[src/rtl/seg_disp_pkg.sv]
// Shared types and constants for the multi-digit seven-segment driver.
// Glyphs are active-low {CA,CB,CC,CD,CE,CF,CG}; the DP bit is added by the top.
package seg_disp_pkg;

  localparam logic [6:0] SEG_0     = 7'b000_0001;
  localparam logic [6:0] SEG_1     = 7'b100_1111;
  localparam logic [6:0] SEG_2     = 7'b001_0010;
  localparam logic [6:0] SEG_3     = 7'b000_0110;
  localparam logic [6:0] SEG_4     = 7'b100_1100;
  localparam logic [6:0] SEG_5     = 7'b010_0100;
  localparam logic [6:0] SEG_6     = 7'b010_0000;
  localparam logic [6:0] SEG_7     = 7'b000_1111;
  localparam logic [6:0] SEG_8     = 7'b000_0000;
  localparam logic [6:0] SEG_9     = 7'b000_0100;
  localparam logic [6:0] SEG_A     = 7'b000_1000;
  localparam logic [6:0] SEG_B     = 7'b110_0000;
  localparam logic [6:0] SEG_C     = 7'b011_0001;
  localparam logic [6:0] SEG_D     = 7'b100_0010;
  localparam logic [6:0] SEG_E     = 7'b011_0000;
  localparam logic [6:0] SEG_F     = 7'b011_1000;
  localparam logic [6:0] SEG_DASH  = 7'b111_1110;
  localparam logic [6:0] SEG_BLANK = 7'b111_1111;

  typedef enum logic [1:0] {
    ST_IDLE    = 2'd0,
    ST_CONVERT = 2'd1,
    ST_COMMIT  = 2'd2
  } state_t;

  // Enough BCD nibbles to hold any value of the given binary width.
  function automatic int bcd_digits(input int value_width);
    return (value_width + 2) / 3;
  endfunction

  function automatic logic [6:0] seg_glyph(input logic [3:0] nib);
    logic [6:0] g;
    case (nib)
      4'h0: g = SEG_0;
      4'h1: g = SEG_1;
      4'h2: g = SEG_2;
      4'h3: g = SEG_3;
      4'h4: g = SEG_4;
      4'h5: g = SEG_5;
      4'h6: g = SEG_6;
      4'h7: g = SEG_7;
      4'h8: g = SEG_8;
      4'h9: g = SEG_9;
      4'hA: g = SEG_A;
      4'hB: g = SEG_B;
      4'hC: g = SEG_C;
      4'hD: g = SEG_D;
      4'hE: g = SEG_E;
      default: g = SEG_F;
    endcase
    return g;
  endfunction

endpackage

[src/rtl/bin_to_bcd.sv]
// Iterative double-dabble: one shift per cycle, VALUE_WIDTH cycles per conversion.
// done_o is high during the cycle whose closing edge performs the final shift,
// so bcd_o holds the finished result from the following cycle on.
module bin_to_bcd
  import seg_disp_pkg::*;
#(
  parameter int VALUE_WIDTH = 14,
  parameter int BCD_DIGITS  = 5
) (
  input  logic                      clk_i,
  input  logic                      rst_i,
  input  logic                      start_i,
  input  logic [VALUE_WIDTH-1:0]    bin_i,
  output logic                      busy_o,
  output logic                      done_o,
  output logic [BCD_DIGITS*4-1:0]   bcd_o
);

  localparam int BCD_W = BCD_DIGITS * 4;
  localparam int CNT_W = $clog2(VALUE_WIDTH + 1);

  logic [VALUE_WIDTH-1:0] shift_q, shift_d;
  logic [BCD_W-1:0]       bcd_q, bcd_d, bcd_adj;
  logic [CNT_W-1:0]       cnt_q, cnt_d;
  logic                   busy_q, busy_d;
  logic                   last_shift;

  assign last_shift = busy_q && (cnt_q == CNT_W'(VALUE_WIDTH - 1));

  // Add-3 correction on every nibble that would overflow past 9 after shifting.
  always_comb begin
    bcd_adj = bcd_q;
    for (int k = 0; k < BCD_DIGITS; k++) begin
      if (bcd_q[k*4 +: 4] >= 4'd5) bcd_adj[k*4 +: 4] = bcd_q[k*4 +: 4] + 4'd3;
    end
  end

  // Next-state: load on start, otherwise shift one bit per cycle while busy.
  always_comb begin
    shift_d = shift_q;
    bcd_d   = bcd_q;
    cnt_d   = cnt_q;
    busy_d  = busy_q;
    if (start_i && !busy_q) begin
      shift_d = bin_i;
      bcd_d   = '0;
      cnt_d   = '0;
      busy_d  = 1'b1;
    end else if (busy_q) begin
      {bcd_d, shift_d} = {bcd_adj, shift_q} << 1;
      cnt_d            = cnt_q + CNT_W'(1);
      if (last_shift) busy_d = 1'b0;
    end
  end

  // Conversion registers.
  always_ff @(posedge clk_i) begin
    if (rst_i) begin
      shift_q <= '0;
      bcd_q   <= '0;
      cnt_q   <= '0;
      busy_q  <= 1'b0;
    end else begin
      shift_q <= shift_d;
      bcd_q   <= bcd_d;
      cnt_q   <= cnt_d;
      busy_q  <= busy_d;
    end
  end

  assign busy_o = busy_q;
  assign done_o = last_shift;
  assign bcd_o  = bcd_q;

endmodule

[src/rtl/multi_digit_display.sv]
// N-digit multiplexed common-anode seven-segment driver with decimal/hex load,
// leading-zero blanking, per-digit DP and blink. The display buffer only
// changes in COMMIT, so the scanned digits never show a half-converted value.
module multi_digit_display
  import seg_disp_pkg::*;
#(
  parameter int CLOCK_FREQ_HZ   = 100_000_000,
  parameter int REFRESH_RATE_HZ = 240,
  parameter int BLINK_RATE_HZ   = 2,
  parameter int NUM_DIGITS      = 4,
  parameter int VALUE_WIDTH     = 14
) (
  input  logic                   clk_i,
  input  logic                   rst_i,
  input  logic [VALUE_WIDTH-1:0] value_i,
  input  logic                   hex_mode_i,
  input  logic                   value_valid_i,
  output logic                   ready_o,
  input  logic                   disp_en_i,
  input  logic                   lzb_en_i,
  input  logic [NUM_DIGITS-1:0]  dot_en_i,
  input  logic [NUM_DIGITS-1:0]  blink_en_i,
  output logic [NUM_DIGITS-1:0]  anodes_o,
  output logic [7:0]             cathodes_o
);

  localparam int BCD_DIGITS = bcd_digits(VALUE_WIDTH);
  localparam int BUF_W      = BCD_DIGITS * 4;
  localparam int PAD_DIGITS = (BCD_DIGITS > NUM_DIGITS) ? BCD_DIGITS : NUM_DIGITS;
  localparam int PAD_W      = PAD_DIGITS * 4;
  localparam int TICK_RAW   = CLOCK_FREQ_HZ / (REFRESH_RATE_HZ * NUM_DIGITS);
  localparam int TICK_DIV   = (TICK_RAW < 1) ? 1 : TICK_RAW;
  localparam int BLINK_RAW  = CLOCK_FREQ_HZ / (2 * BLINK_RATE_HZ);
  localparam int BLINK_DIV  = (BLINK_RAW < 1) ? 1 : BLINK_RAW;
  localparam int TICK_W     = $clog2(TICK_DIV + 1);
  localparam int BLINK_W    = $clog2(BLINK_DIV + 1);
  localparam int IDX_W      = $clog2(NUM_DIGITS);

  state_t                 state_q;
  logic                   ready_q;
  logic                   hex_sel_q;
  logic [VALUE_WIDTH-1:0] hex_val_q;
  logic [BUF_W-1:0]       buf_q;
  logic                   conv_start, conv_busy, conv_done;
  logic [BUF_W-1:0]       conv_bcd;

  logic [TICK_W-1:0]      tick_cnt_q;
  logic [IDX_W-1:0]       scan_idx_q;
  logic [BLINK_W-1:0]     blink_cnt_q;
  logic                   blink_on_q;

  logic [PAD_W-1:0]       buf_pad;
  logic                   overflow;
  logic                   zero_above;
  logic [NUM_DIGITS-1:0]  lz_blank;
  logic [3:0]             sel_nib;
  logic                   sel_lz, sel_dot, sel_blink;
  logic [6:0]             seg;
  logic                   dp_n;
  logic [NUM_DIGITS-1:0]  anodes_d, anodes_q;
  logic [7:0]             cathodes_d, cathodes_q;

  // Handshake (valid/ready): a load happens on a rising edge where
  // value_valid_i && ready_o; value_i and hex_mode_i are sampled on that edge.
  // A request seen while ready_o is low is dropped, never held over.
  assign conv_start = value_valid_i && ready_q && !hex_mode_i;

  bin_to_bcd #(
    .VALUE_WIDTH (VALUE_WIDTH),
    .BCD_DIGITS  (BCD_DIGITS)
  ) u_bin_to_bcd (
    .clk_i   (clk_i),
    .rst_i   (rst_i),
    .start_i (conv_start),
    .bin_i   (value_i),
    .busy_o  (conv_busy),
    .done_o  (conv_done),
    .bcd_o   (conv_bcd)
  );

  // Load FSM: accept, wait for the converter (decimal only), commit to buffer.
  always_ff @(posedge clk_i) begin
    if (rst_i) begin
      state_q   <= ST_IDLE;
      ready_q   <= 1'b1;
      hex_sel_q <= 1'b0;
      hex_val_q <= '0;
      buf_q     <= '0;
    end else begin
      case (state_q)
        ST_IDLE: begin
          if (value_valid_i) begin
            hex_sel_q <= hex_mode_i;
            hex_val_q <= value_i;
            ready_q   <= 1'b0;
            state_q   <= hex_mode_i ? ST_COMMIT : ST_CONVERT;
          end
        end
        ST_CONVERT: begin
          if (conv_done || !conv_busy) state_q <= ST_COMMIT;
        end
        ST_COMMIT: begin
          buf_q   <= hex_sel_q ? BUF_W'(hex_val_q) : conv_bcd;
          ready_q <= 1'b1;
          state_q <= ST_IDLE;
        end
        default: begin
          ready_q <= 1'b1;
          state_q <= ST_IDLE;
        end
      endcase
    end
  end

  assign ready_o = ready_q;

  // Scan tick divider and digit index.
  always_ff @(posedge clk_i) begin
    if (rst_i) begin
      tick_cnt_q <= '0;
      scan_idx_q <= '0;
    end else if (tick_cnt_q == TICK_W'(TICK_DIV - 1)) begin
      tick_cnt_q <= '0;
      scan_idx_q <= (scan_idx_q == IDX_W'(NUM_DIGITS - 1)) ? '0 : scan_idx_q + IDX_W'(1);
    end else begin
      tick_cnt_q <= tick_cnt_q + TICK_W'(1);
    end
  end

  // Free-running blink phase, 50 % duty, starting in the on phase.
  always_ff @(posedge clk_i) begin
    if (rst_i) begin
      blink_cnt_q <= '0;
      blink_on_q  <= 1'b1;
    end else if (blink_cnt_q == BLINK_W'(BLINK_DIV - 1)) begin
      blink_cnt_q <= '0;
      blink_on_q  <= ~blink_on_q;
    end else begin
      blink_cnt_q <= blink_cnt_q + BLINK_W'(1);
    end
  end

  // Overflow (nonzero nibble beyond the visible digits) and leading-zero mask.
  always_comb begin
    buf_pad    = PAD_W'(buf_q);
    overflow   = 1'b0;
    zero_above = 1'b1;
    lz_blank   = '0;
    for (int k = NUM_DIGITS; k < PAD_DIGITS; k++) begin
      if (buf_pad[k*4 +: 4] != 4'd0) overflow = 1'b1;
    end
    for (int k = NUM_DIGITS - 1; k >= 1; k--) begin
      zero_above  = zero_above && (buf_pad[k*4 +: 4] == 4'd0);
      lz_blank[k] = zero_above;
    end
  end

  // Select the scanned digit and build its segment pattern.
  always_comb begin
    sel_nib   = 4'd0;
    sel_lz    = 1'b0;
    sel_dot   = 1'b0;
    sel_blink = 1'b0;
    for (int k = 0; k < NUM_DIGITS; k++) begin
      if (IDX_W'(k) == scan_idx_q) begin
        sel_nib   = buf_pad[k*4 +: 4];
        sel_lz    = lz_blank[k];
        sel_dot   = dot_en_i[k];
        sel_blink = blink_en_i[k];
      end
    end
    if (overflow)                seg = SEG_DASH;
    else if (lzb_en_i && sel_lz) seg = SEG_BLANK;
    else                         seg = seg_glyph(sel_nib);
    dp_n = ~sel_dot;
    if (!blink_on_q && sel_blink) begin
      seg  = SEG_BLANK;
      dp_n = 1'b1;
    end
    if (disp_en_i) begin
      anodes_d   = ~(NUM_DIGITS'(1) << scan_idx_q);
      cathodes_d = {seg, dp_n};
    end else begin
      anodes_d   = '1;
      cathodes_d = 8'hFF;
    end
  end

  // Registered pin drivers.
  always_ff @(posedge clk_i) begin
    if (rst_i) begin
      anodes_q   <= '1;
      cathodes_q <= 8'hFF;
    end else begin
      anodes_q   <= anodes_d;
      cathodes_q <= cathodes_d;
    end
  end

  assign anodes_o   = anodes_q;
  assign cathodes_o = cathodes_q;

endmodule

[config.mk]
export PLATFORM = ihp-sg13g2
export DESIGN_NAME = multi_digit_display
export DESIGN_NICKNAME = d
export VERILOG_FILES = /design/src/rtl/seg_disp_pkg.sv /design/src/rtl/bin_to_bcd.sv /design/src/rtl/multi_digit_display.sv
export SDC_FILE = /design/constraint.sdc
export NUM_CORES = 1
export LEC_CHECK = 0
export BUFFER_PORTS_ARGS = -buffer_cell sg13g2_buf_2
export CORE_MARGIN = 20
export CORE_UTILIZATION = 40
export DETAILED_ROUTE_END_ITERATION = 8
export HOLD_SLACK_MARGIN = 0.08
export PLACE_DENSITY = 0.54
export SYNTH_ARGS = -nofsm -noshare
export SYNTH_HDL_FRONTEND = slang
export SYNTH_SLANG_ARGS = --single-unit
[constraint.sdc]
create_clock -name clk_i -period 3.5 [get_ports clk_i]
set_input_delay 0.175 -clock clk_i [delete_from_list [all_inputs] [get_ports clk_i]]
set_output_delay 0.175 -clock clk_i [all_outputs]
set_load 0.02 [all_outputs]
== Word-level counts from Yosys, hierarchy flattened ==
Memory sizes are Yosys's and may differ from the RTL's.
Index checks and enable logic that the tools add are counted.

* Register bits after elaboration: 134
* Bits in latches: 0
* Memory bits (writable): 0
* Memory bits (read-only): 112
* Output and inout port bits: 13
* Word-level logic and storage cells: 112
* Memories: 1

* Add/subtract/negate cells: 9
* Multiply operators: 0
* Div/mod/pow operators: 0
* Order comparisons: 5
* Equal/unequal tests: 11
* Shifts and indexed selects: 1
* Mux-type cells: 36
* Bitwise operators: 5
* Reductions and logical operators: 28

{| class="wikitable"
|+ Memory list
! memory !! depth !! bits a word !! rd ports !! clocked after Yosys merged registers in !! write ports !! RTL line !! text
|-
| (no name shown) || 16 || 7 || 1 || 0 || 0 || seg_disp_pkg.sv:37 || <nowiki>case (nib)</nowiki>
|}

{| class="wikitable"
|+ Operators with widths
! kind !! count
|-
| $mux 4 || 8
|-
| $mux 14 || 2
|-
| $add 25x1->25 const B || 1
|-
| $eq 25x25->1 const B || 1
|-
| $ge 4x3->1 const B || 5
|-
| $mux 20 || 1
|-
| $mux 1 || 18
|-
| $add 17x1->17 const B || 1
|-
| $eq 17x17->1 const B || 1
|-
| $add 4x2->4 const B || 4
|-
| $logic_not 4->1 || 3
|-
| $logic_and 1x1->1 || 8
|-
| $mux 2 || 4
|-
| $reduce_or 2->1 || 4
|-
| $reduce_and 2->1 || 3
|-
| $reduce_or 5->1 || 1
|-
| $add 4x1->4 const B || 1
|-
| $eq 2x2->1 const A || 2
|-
| $eq 2x2->1 const B || 2
|-
| $eq 4x4->1 const B || 1
|-
| $logic_not 2->1 || 2
|-
| $ne 2x2->1 const B || 2
|-
| $not 1->1 || 4
|-
| $not 4->4 || 1
|-
| 13 further kinds || 15
|}

== Depth between registers and ports, before layout ==
Gate-level depths: netlist of the first run.

* Depth in word-level cells: 9
* Depth in mapped cells: 9
* Mapped depth without buffers: 5

== Hierarchy ==
A second synthesis of the first run with hierarchy kept.

* Cells, all modules: 735
* Area total of the unflattened synthesis: 12880.2 um^2

{| class="wikitable"
|+ By module, submodules not included
! module !! instances !! cells each !! area each (um^2)
|-
| multi_digit_display || 1 || 495 || 8935.8
|-
| bin_to_bcd || 1 || 240 || 3944.3
|}

== Least setup slack after synthesis of the first run ==
OpenSTA, ideal clock, no wires.

* Kind: register to register
* Start: register tick_cnt_q[9]
* End: register tick_cnt_q[7]
* Arrival time: 1053 ps
* Required time: 3380 ps
* Slack: 2327 ps
* Stages on the path, launching flop included: 9
* Buffers on the path: 3
* Path through: dfrbpq_1 nand4_1 nor4_2 and4_1 buf_8 or2_2 buf_8 buf_16 nor2_2

* Word-level cells in the longest chain between the ends: 2

{| class="wikitable"
|+ Ends and longest elaborated chain
! what !! RTL line !! text
|-
| start, declared || multi_digit_display.sv:47 || <nowiki>logic [TICK_W-1:0] tick_cnt_q;</nowiki>
|-
| start signal, assigned || multi_digit_display.sv:126 || <nowiki>tick_cnt_q <= tick_cnt_q + TICK_W'(1);</nowiki>
|-
| $eq 17x17->1 || multi_digit_display.sv:122 || <nowiki>end else if (tick_cnt_q == TICK_W'(TICK_DIV - 1)) begin</nowiki>
|-
| $reduce_or 2->1 (no source line) || -- ||
|}

Every way passes these cells.
A chain may end at the register's enable or synchronous reset.

== Worst setup path in the final report of the first run ==
* Start: register scan_idx_q[0]
* End: register cathodes_q[7], in the netlist cathodes_o[7]

* Word-level cells in the longest chain between the ends: 7
* Elaborated cells on any way between the ends: 19

{| class="wikitable"
|+ Ends and longest elaborated chain
! what !! RTL line !! text
|-
| start, declared || multi_digit_display.sv:48 || <nowiki>logic [IDX_W-1:0] scan_idx_q;</nowiki>
|-
| start signal, assigned || multi_digit_display.sv:124 || <nowiki>scan_idx_q <= (scan_idx_q == IDX_W'(NUM_DIGITS - 1)) ? '0 : scan_idx_q + IDX_W'(1);</nowiki>
|-
| branches (longest 7 deep; another with $mem_v2 16x7) || -- ||
|-
| end signal, assigned || multi_digit_display.sv:196 || <nowiki>cathodes_q <= cathodes_d;</nowiki>
|-
| end, declared || multi_digit_display.sv:61 || <nowiki>logic [7:0] cathodes_d, cathodes_q;</nowiki>
|}

Several ways; the timed one is not identified.

==> results.toml, run 1 <==
[logic_synthesis]
synthFlopType = "dfrbpq_1"
synth_cells = 724
ys_seq_area_share_pct = 52.7
syn_area_mm2 = 0.0125
synth.avg_cell_area_um2 = 17.2
synth.top_cell.area_share_pct = 52.7
synth_cell_types = 31
synth_top_cell_by_area = "dfrbpq_1"
netlist_top_cells_count = "134 x dfrbpq_1, 103 x nor2_1, 88 x nand2_1"
synth_seq_cells = 134
synth.most_common_cell = "dfrbpq_1"
yosysWarnings = 1
ys_top_cells_by_area = "dfrbpq_1 53%, nor2_1 6.0%, nand2_1 5.1%, xor2_1 4.0%, a21oi_1 3.8%"

[floorplanning]
initial_core_util_pct = 41.6
core_mm2 = 0.0300
chipWidth_um = 217
fp.dieH_um = 217
taps = 0
io_pins = 41
die-area_mm2 = 0.0469
row_count = 45

[timing]
finalCritPeriodShare_pct = 41.4
max_freq_mhz = 689
fin_crit_ns = 1.45
fin_setup_tns_ns = 0
slew_violations = 0
clock_skew_ns = 0.0110
worstMarginPinSlew_ns = 0.304
hold_viol = 0
fanout_violations = 1
setup_violations = 0
rsz0062_at_grt = "no"
slew_headroom_pct = 87.9

[drt]
wire_per_inst_um = 20.7
via_per_inst = 5.47
ant_nets = 0
wl_um = 19800
wl_metal3_um = 8400
num_vias = 5239
drt_iter0_markers = 291
drt_first_pass_iters = 4
drcViolationCount = 0
wl_metal4_um = 258
wl_metal2_um = 11100

[clock_network]
clk_latency_ns = 0.37
cts.sinks = 134
cts_max_level = 5
path_clk_slew_ns = 0.03
cts_root_buffer = "buf_8"
ctsResizeCount = 0
cts_buffer_depth = 3
numCtsBuffers = 49
cts_tree = "done"
cts_setup_buffers = 0

[final_layout]
drive_above_1_share_pct = 11.0
antenna_cells = 0
fin_nets = 982
area_delta_synth_final_pct = 23.0
postLayoutCellArea_mm2 = 0.0153

[worst_setup_path]
crit_path_end_kind = "flop"
worst-setup-path-type = "reg2reg"
crit_required_ns = 3.74
crit_buf_inv = 1
crit_slowest_cell = "dfrbpq_1"
worst_path_largest_cell_delay_ns = 0.31
path_cells = "buf_1, mux4_1, a21oi_1, nand2_1, nor2_2, nand4_1"
crit_fanout = 8
start_kind = "flop"
crit_family = "simple AND/OR/NAND/NOR gates"
arrival_ns = 1.69

[placement]
dpl_cell_area_mm2 = 0.0135
port-buffer-count = 40
gp_congestion = 0.499
dp_hpwl_um = 15000

[flow_run]
maxCapViolCount = 0

[grt]
use_metal3_pct = 8.95
grt_pass1_wl_um = 33200
overflow = 0
top_usage_layer = "Metal2"
grt.total_usage_pct = 5.86
grt_pass1_vias = 5432
use_metal4_pct = 0
grt_max_degree = 17
antenna_found_initial = 0
metal2_usage_pct = 15.2

[power_and_ir_drop]
cellPowerDensity_mw_per_mm2 = 278
p_leak_uw = 0.996
ir_worst_vdd_v = 0.00563

[hold_path]
hold_path.class = "in2reg"

[outcome]
outcome = "finished with violations"
failed_checks = "max-fanout violations"
## routing by layer
metal / part of all wire (%) / vias up
Metal5: 0 / -
Metal4: 1.3 / 0
Metal3: 42 / 59
Metal2: 56 / 2294
Metal1: - / 2886
## registers in the layout (all words and copies together) (netlist names)
signal,flops
anodes_o,4
blink_on_q,1
tick_cnt_q,17
scan_idx_q,2
u_bin_to_bcd.shift_q,14
u_bin_to_bcd.bcd_o,20
u_bin_to_bcd.busy_o,1
cathodes_o,8
ready_o,1
blink_cnt_q,25
hex_val_q,14
buf_pad,20
hex_sel_q,1
state_q,2
u_bin_to_bcd.cnt_q,4
## cells by family after synthesis
logic type,count (synthesis),synth area share (%)
other,1,0.0582
muxes,24,4.62
AOI/OAI and AO/OA,109,8.34
and+or+nand+nor,330,22.5
xor gates and xnor gates,51,5.94
buffers and inverters,75,5.84
DFF,134,52.7
## worst reg2reg max path, delay by kind of cell, from the launching register on
family / cells / stage delay (ns)
DFF: 1 / 0.31
buffers and inverters: 1 / 0.25
muxes: 1 / 0.28
AOI/OAI and AO/OA: 1 / 0.13
and+or+nand+nor: 3 / 0.36
## per-stage QoR
| step | setup WS, ns | hold slack, ns | util [%] | instances | power (uW) |
|---|---|---|---|---|---|
| after global routing | 1.89 | 0.121 | 51.2 | 958 | 4410 |
| after CTS | 2.04 | 0.0990 | 51.2 | 958 | 4300 |
| after floorplan | 2.33 | 0.274 | - | 857 | 2310 |
| after detailed placement | 2.04 | 0.290 | 45.0 | 884 | 2360 |
| final | 2.05 | 0.110 | 51.2 | 958 | 4260 |
| after global placement | 2.09 | 0.290 | 45.0 | 884 | 2350 |
## layout make-up
cell class | count | area (um^2)
tie | 134 | 973
inverter | 16 | 87.1
clock buffer | 49 | 1500
fill | 1700 | 14600
clock inverter | 6 | 32.7
sequential | 134 | 6560
multi-input combinational | 514 | 5160
timing repair buffer | 105 | 1010
## timing repair
action,CTS,global route
endpoints found under the hold margin,35,0
setup endpoints to repair,0,0
hold buffers,19,0
## report_power, final
part / internal, uW / switching (uW)
registers: 2130 / 28.2
logic: 84.7 / 115
clock network: 1360 / 548
total: 3570 / 692
## layout by cell type (no fill, tap or decap), types with 2 or more instances in the layout
cell type and count:
dlygate4sd3_1 19, buf_2 40, a21oi_1 52, nor2_1 103, inv_1 22, dfrbpq_1 134
mux4_1 7, or2_1 10, o21ai_1 31, buf_8 33, nor4_2 3, nor3_1 20
nand2b_1 15, nor2_2 12, xor2_1 34, mux2_1 17, nor2b_1 10, nand2_1 88
and2_1 6, nand3b_1 5, nand3_1 26, buf_1 46, tiehi 134, a21o_1 2
a22oi_1 24, nand4_1 18, and4_1 7, buf_16 16, xnor2_1 17, nor4_1 6
## final timing paths
path / from / endpoint / slack, ns / cells after the start
max: scan_idx_q[0] / cathodes_o[7] / 2.05 / 6
min reg2reg: buf_pad[19] / buf_pad[19] / 0.30 / 2
max reg2reg: scan_idx_q[0] / cathodes_o[7] / 2.05 / 6
min: dot_en_i[1] / cathodes_o[0] / 0.11 / 3
Note: power is estimated with default switching activity, not from simulation.
==> inputs of run 2 (changes only) <==
==> constraint.sdc (replaced) <==
create_clock -name clk_i -period 1.5 [get_ports clk_i]
set_input_delay 0.075 -clock clk_i [delete_from_list [all_inputs] [get_ports clk_i]]
set_output_delay 0.075 -clock clk_i [all_outputs]
set_load 0.02 [all_outputs]
==> run 2 against run 1 <==
  * The run still ends with max-fanout violations unresolved
  * Routed wire length increased by 1.5%
  * Register-to-register slack got worse by 2.0 ns
  * Sequential share of layout area decreased by 0.39 points
  * Worst setup slack got worse by 2.0 ns
  * Largest cell class unchanged
  * Largest power group unchanged
==> results.toml, run 2 (same netlist as run 1, synthesis figures left out) <==
[outcome]
outcome = "finished with violations"
failed_checks = "max-fanout violations"

[worst_setup_path]
crit_path_start = "scan_idx_q[0]"
start_kind = "flop"
worst_path_largest_cell_delay_ns = 0.38
r2r_setup_slack_ns = 0.09
worst-setup-path-type = "reg2reg"
crit_required_ns = 1.74
crit_family = "buffers and inverters"
crit_path_end_kind = "flop"
reg2reg_from = "scan_idx_q[0]"
path_cells = "buf_1, mux4_1, dlygate4sd3_1, nand2_1"
crit_fanout = 8
arrival_ns = 1.65
crit_slowest_cell = "dlygate4sd3_1"
crit_buf_inv = 2

[final_layout]
antenna_cells = 0
area_delta_synth_final_pct = 24.1
fin_nets = 992
fin_cells = 968
n_fill_cell = 1687
largest_register_ffs = 25
final_cell_mix = "134 x dfrbpq_1, 134 x tiehi, 103 x nor2_1"
drive_above_1_share_pct = 11.7
top_register = "blink_cnt_q"

[power_and_ir_drop]
ir_worst_vdd_v = 0.0149
p_leak_uw = 0.993
finalPower_uw = 9970
cellPowerDensity_mw_per_mm2 = 645

[placement]
port-buffer-count = 40
gp_congestion = 0.496
dp_slack_ns = 0.158
dp_hpwl_um = 15300
dp_cells = 892

[floorplanning]
fp.dieH_um = 217
row_count = 45
die-area_mm2 = 0.0469
core_mm2 = 0.0300
taps = 0
chipWidth_um = 217
initial_core_util_pct = 41.6
io_pins = 41

[drt]
wire_per_inst_um = 20.8
via_per_inst = 5.39
ant_nets = 0
wl_um = 20100
drt_iter0_markers = 234
drt_first_pass_iters = 4
drcViolationCount = 0
num_vias = 5216

[flow_run]
maxCapViolCount = 0

[clock_network]
path_clk_slew_ns = 0.03
numCtsBuffers = 49
cts_tree = "done"
clk_latency_ns = 0.37
cts_max_level = 5
cts_setup_buffers = 0
cts_root_buffer = "buf_8"
cts.sinks = 134
cts_buffer_depth = 3

[grt]
overflow = 0
grt_pass1_wl_um = 33500
grt.total_usage_pct = 5.91
antenna_found_initial = 0
grt_pass1_vias = 5578
grt_max_degree = 17

[timing]
fin_setup_tns_ns = 0
slew_headroom_pct = 86.9
clock_skew_ns = 0.00471
fin_crit_ns = 1.41
finalCritPeriodShare_pct = 93.8
hold_viol = 0
setup_violations = 0
slew_violations = 0
fanout_violations = 1
fin_ws_ns = 0.0928
worstMarginPinSlew_ns = 0.329
max_freq_mhz = 711
rsz0062_at_grt = "no"

[hold_path]
hold_start = "blink_en_i[1]"
hold_path.class = "in2reg"
==> run 2: cell types whose count changed in the layout (fill, tap and decap cells not counted) <==
| cell | delta |
|---|---|
| buf_4 | +1 |
| buf_2 | +5 |
| dlygate4sd3_1 | +2 |
| buf_8 | +2 |
==> run 2: final timing paths <==
check / depth (start not counted) / to
worst max-delay path: 4 / cathodes_o[0]
worst min-delay path: 4 / cathodes_o[1]
worst max register to register: 4 / cathodes_o[0]
worst min register to register: 2 / buf_pad[17]
==> run 2: worst register-to-register path, delay by kind of cell, from the launching register on <==
family,cells,stage delay (ns)
buf+inv,2,0.62
flops,1,0.35
mux,1,0.26
simple gates,1,0.05
==> run 2: cell type report <==
type	instances	area (um^2)	area share, %
inverters	16	87.1	0.563
repair buffers	115	1150	7.41
clock inverters	6	32.7	0.211
multi-input cells	514	5160	33.4
tie cells	134	973	6.29
clock buffers	49	1500	9.72
flip-flops and latches	134	6560	42.4
==> run 2: through the flow <==
| stage | hold WS (ns) | utilization (%) | area (um^2) |
|---|---|---|---|
| floorplan | 0.181 | - | 13400 |
| detailed placement | 0.229 | 45.4 | 13600 |
| global route | 0.127 | 51.6 | 15500 |
| global placement | 0.224 | 45.4 | 13600 |
| CTS | 0.0966 | 51.6 | 15500 |
| finish | 0.123 | 51.6 | 15500 |
==> run 2: power breakdown <==
group / internal [uW] / total [uW] / switching [uW]
clock network: 3170 / 4460 / 1300
logic: 212 / 484 / 272
registers: 4960 / 5030 / 65.0
total: 8340 / 9970 / 1630
==> run 2: per-layer routing <==
metal	GRT usage, %	up-vias	share of wire [%]	routed length [um]
Metal1	-	2901	-	-
Metal2	15.2	2243	56	11300
Metal3	9.07	72	42	8440
Metal4	0.0560	0	1.6	327
Metal5	0	-	0	0
==> run 2: repair_timing <==
action / in CTS / in global routing
gates resized for setup: 0 / 0
hold buffers: 21 / 0
endpoints found under the hold margin: 46 / 0
setup endpoints to repair: 0 / 0
==> inputs of run 3 (changes only) <==
--- a/config.mk
+++ b/config.mk
@@ -5,12 +5,14 @@
 export SDC_FILE = /design/constraint.sdc
 export NUM_CORES = 1
 export LEC_CHECK = 0
-export BUFFER_PORTS_ARGS = -buffer_cell sg13g2_buf_2
+export BUFFER_PORTS_ARGS = -buffer_cell sg13g2_buf_1
+export CELL_PAD_IN_SITES_DETAIL_PLACEMENT = 0
+export CELL_PAD_IN_SITES_GLOBAL_PLACEMENT = 1
 export CORE_MARGIN = 20
 export CORE_UTILIZATION = 40
 export DETAILED_ROUTE_END_ITERATION = 8
 export HOLD_SLACK_MARGIN = 0.08
-export PLACE_DENSITY = 0.54
+export PLACE_DENSITY = 0.64
 export SYNTH_ARGS = -nofsm -noshare
 export SYNTH_HDL_FRONTEND = slang
 export SYNTH_SLANG_ARGS = --single-unit
==> run 3 against run 2 <==
  * Count of clock-buffer cells in the layout unchanged
  * The run still ends with max-fanout violations unresolved
  * Highest routed layer unchanged
  * First-iteration DRC count decreased by 27%
  * Final cell count unchanged
  * Via count increased by 1.1%
  * Critical path type unchanged
==> results.toml, run 3 (same netlist as run 1, synthesis figures left out) <==
[outcome]
outcome = "finished with violations"
failed_checks = "max-fanout violations"

[floorplanning]
row_count = 45
fp.dieH_um = 217
chipWidth_um = 217
core_mm2 = 0.0300
die-area_mm2 = 0.0469
initial_core_util_pct = 41.6
io_pins = 41
taps = 0

[drt]
wl_metal3_um = 8840
wl_um = 20600
wl_metal2_um = 11500
via_per_inst = 5.45
drt_first_pass_iters = 4
drt_iter0_markers = 171
drcViolationCount = 0
wl_metal4_um = 286
ant_nets = 0
wire_per_inst_um = 21.3
num_vias = 5274

[timing]
fin_crit_ns = 1.34
setup_violations = 0
worstMarginPinSlew_ns = 0.368
hold_viol = 0
finalCritPeriodShare_pct = 89.5
fanout_violations = 1
slew_violations = 0
slew_headroom_pct = 85.3
max_freq_mhz = 745
rsz0062_at_grt = "no"
fin_setup_tns_ns = 0
hold_ws_ns = 0.145
clock_skew_ns = 0.00476

[clock_network]
cts_max_level = 5
cts_root_buffer = "buf_8"
ctsResizeCount = 0
numCtsBuffers = 49
clk_latency_ns = 0.37
cts_buffer_depth = 3
cts_tree = "done"
path_clk_slew_ns = 0.03
cts.sinks = 134

[worst_setup_path]
start_kind = "flop"
crit_slowest_cell = "dlygate4sd3_1"
arrival_ns = 1.59
worst-setup-path-type = "reg2reg"
crit_path_end_kind = "flop"
crit_family = "buffers and inverters"
crit_buf_inv = 3
path_cells = "buf_8, buf_1, mux4_1, dlygate4sd3_1, nand2_1"
crit_fanout = 7
r2r_setup_slack_ns = 0.16
worst_path_largest_cell_delay_ns = 0.38
crit_required_ns = 1.74

[placement]
dp_hpwl_um = 15800
port-buffer-count = 40
gp_congestion = 0.512

[final_layout]
antenna_cells = 0
final_cell_mix = "134 x dfrbpq_1, 134 x tiehi, 103 x nor2_1"
final_util_pct = 51.4
top_register = "blink_cnt_q"
drive_above_1_share_pct = 7.23
area_delta_synth_final_pct = 23.5
largest_register_ffs = 25
fin_nets = 992

[power_and_ir_drop]
cellPowerDensity_mw_per_mm2 = 648
ir_worst_vdd_v = 0.0209
p_leak_uw = 0.991

[grt]
antenna_found_initial = 0
grt_max_degree = 17
grt_pass1_vias = 5473
grt_pass1_wl_um = 33700
grt.total_usage_pct = 6.02
overflow = 0

[flow_run]
maxCapViolCount = 0

[hold_path]
hold_path.class = "in2reg"
run 3: changes by cell type in the layout (fill, tap and decap cells not counted), sizes merged:
| cell | previous run | this run |
|---|---|---|
| dlygate4sd3 | 21 | 22 |
| buf | 143 | 142 |
run 3: worst register-to-register path: cells and delay by family (launching register included):
family | cells | stage delay (ns)
flops | 1 | 0.25
simple gates | 1 | 0.04
buf+inv | 3 | 0.67
mux | 1 | 0.26
run 3: worst paths after layout:
kind,start,end,cells past startpoint
max,scan_idx_q[0],cathodes_o[0],5
max reg2reg,scan_idx_q[0],cathodes_o[0],5
min,blink_en_i[1],cathodes_o[1],4
min reg2reg,buf_pad[19],buf_pad[19],2
run 3: per-stage QoR:
step / power [uW] / std cells / area, um^2 / setup WS (ns)
finish: 9970 / 968 / 15400 / 0.157
global placement: 5490 / 891 / 13500 / 0.205
detailed placement: 5500 / 891 / 13500 / 0.156
global route: 10300 / 968 / 15400 / 0.0372
floorplan: 5390 / 857 / 13400 / 0.327
CTS: 10100 / 968 / 15400 / 0.141
run 3: routing by layer:
| layer | track usage, % | part of all wire, % |
|---|---|---|
| Metal4 | 0 | 1.4 |
| Metal2 | 15.4 | 56 |
| Metal5 | 0 | 0 |
| Metal3 | 9.30 | 43 |
run 3: timing repair:
item,CTS,global route
hold buffers,22,0
hold endpoints to repair,44,0
setup buffers,0,0
run 3: area by class of cell:
type | instances | area [um^2]
flip-flops and latches | 134 | 6560
repair buffers | 115 | 1070
clock buffers | 49 | 1500
clock inverters | 6 | 32.7
tie cells | 134 | 973
fillers | 1719 | 14600
inverters | 16 | 87.1
multi-input cells | 514 | 5160
run 3: power by group:
part	switching, uW	total (uW)	internal, uW
Clock	1300	4470	3170
Sequential	65.0	5030	4960
Combinational	275	472	197
Total	1640	9970	8330
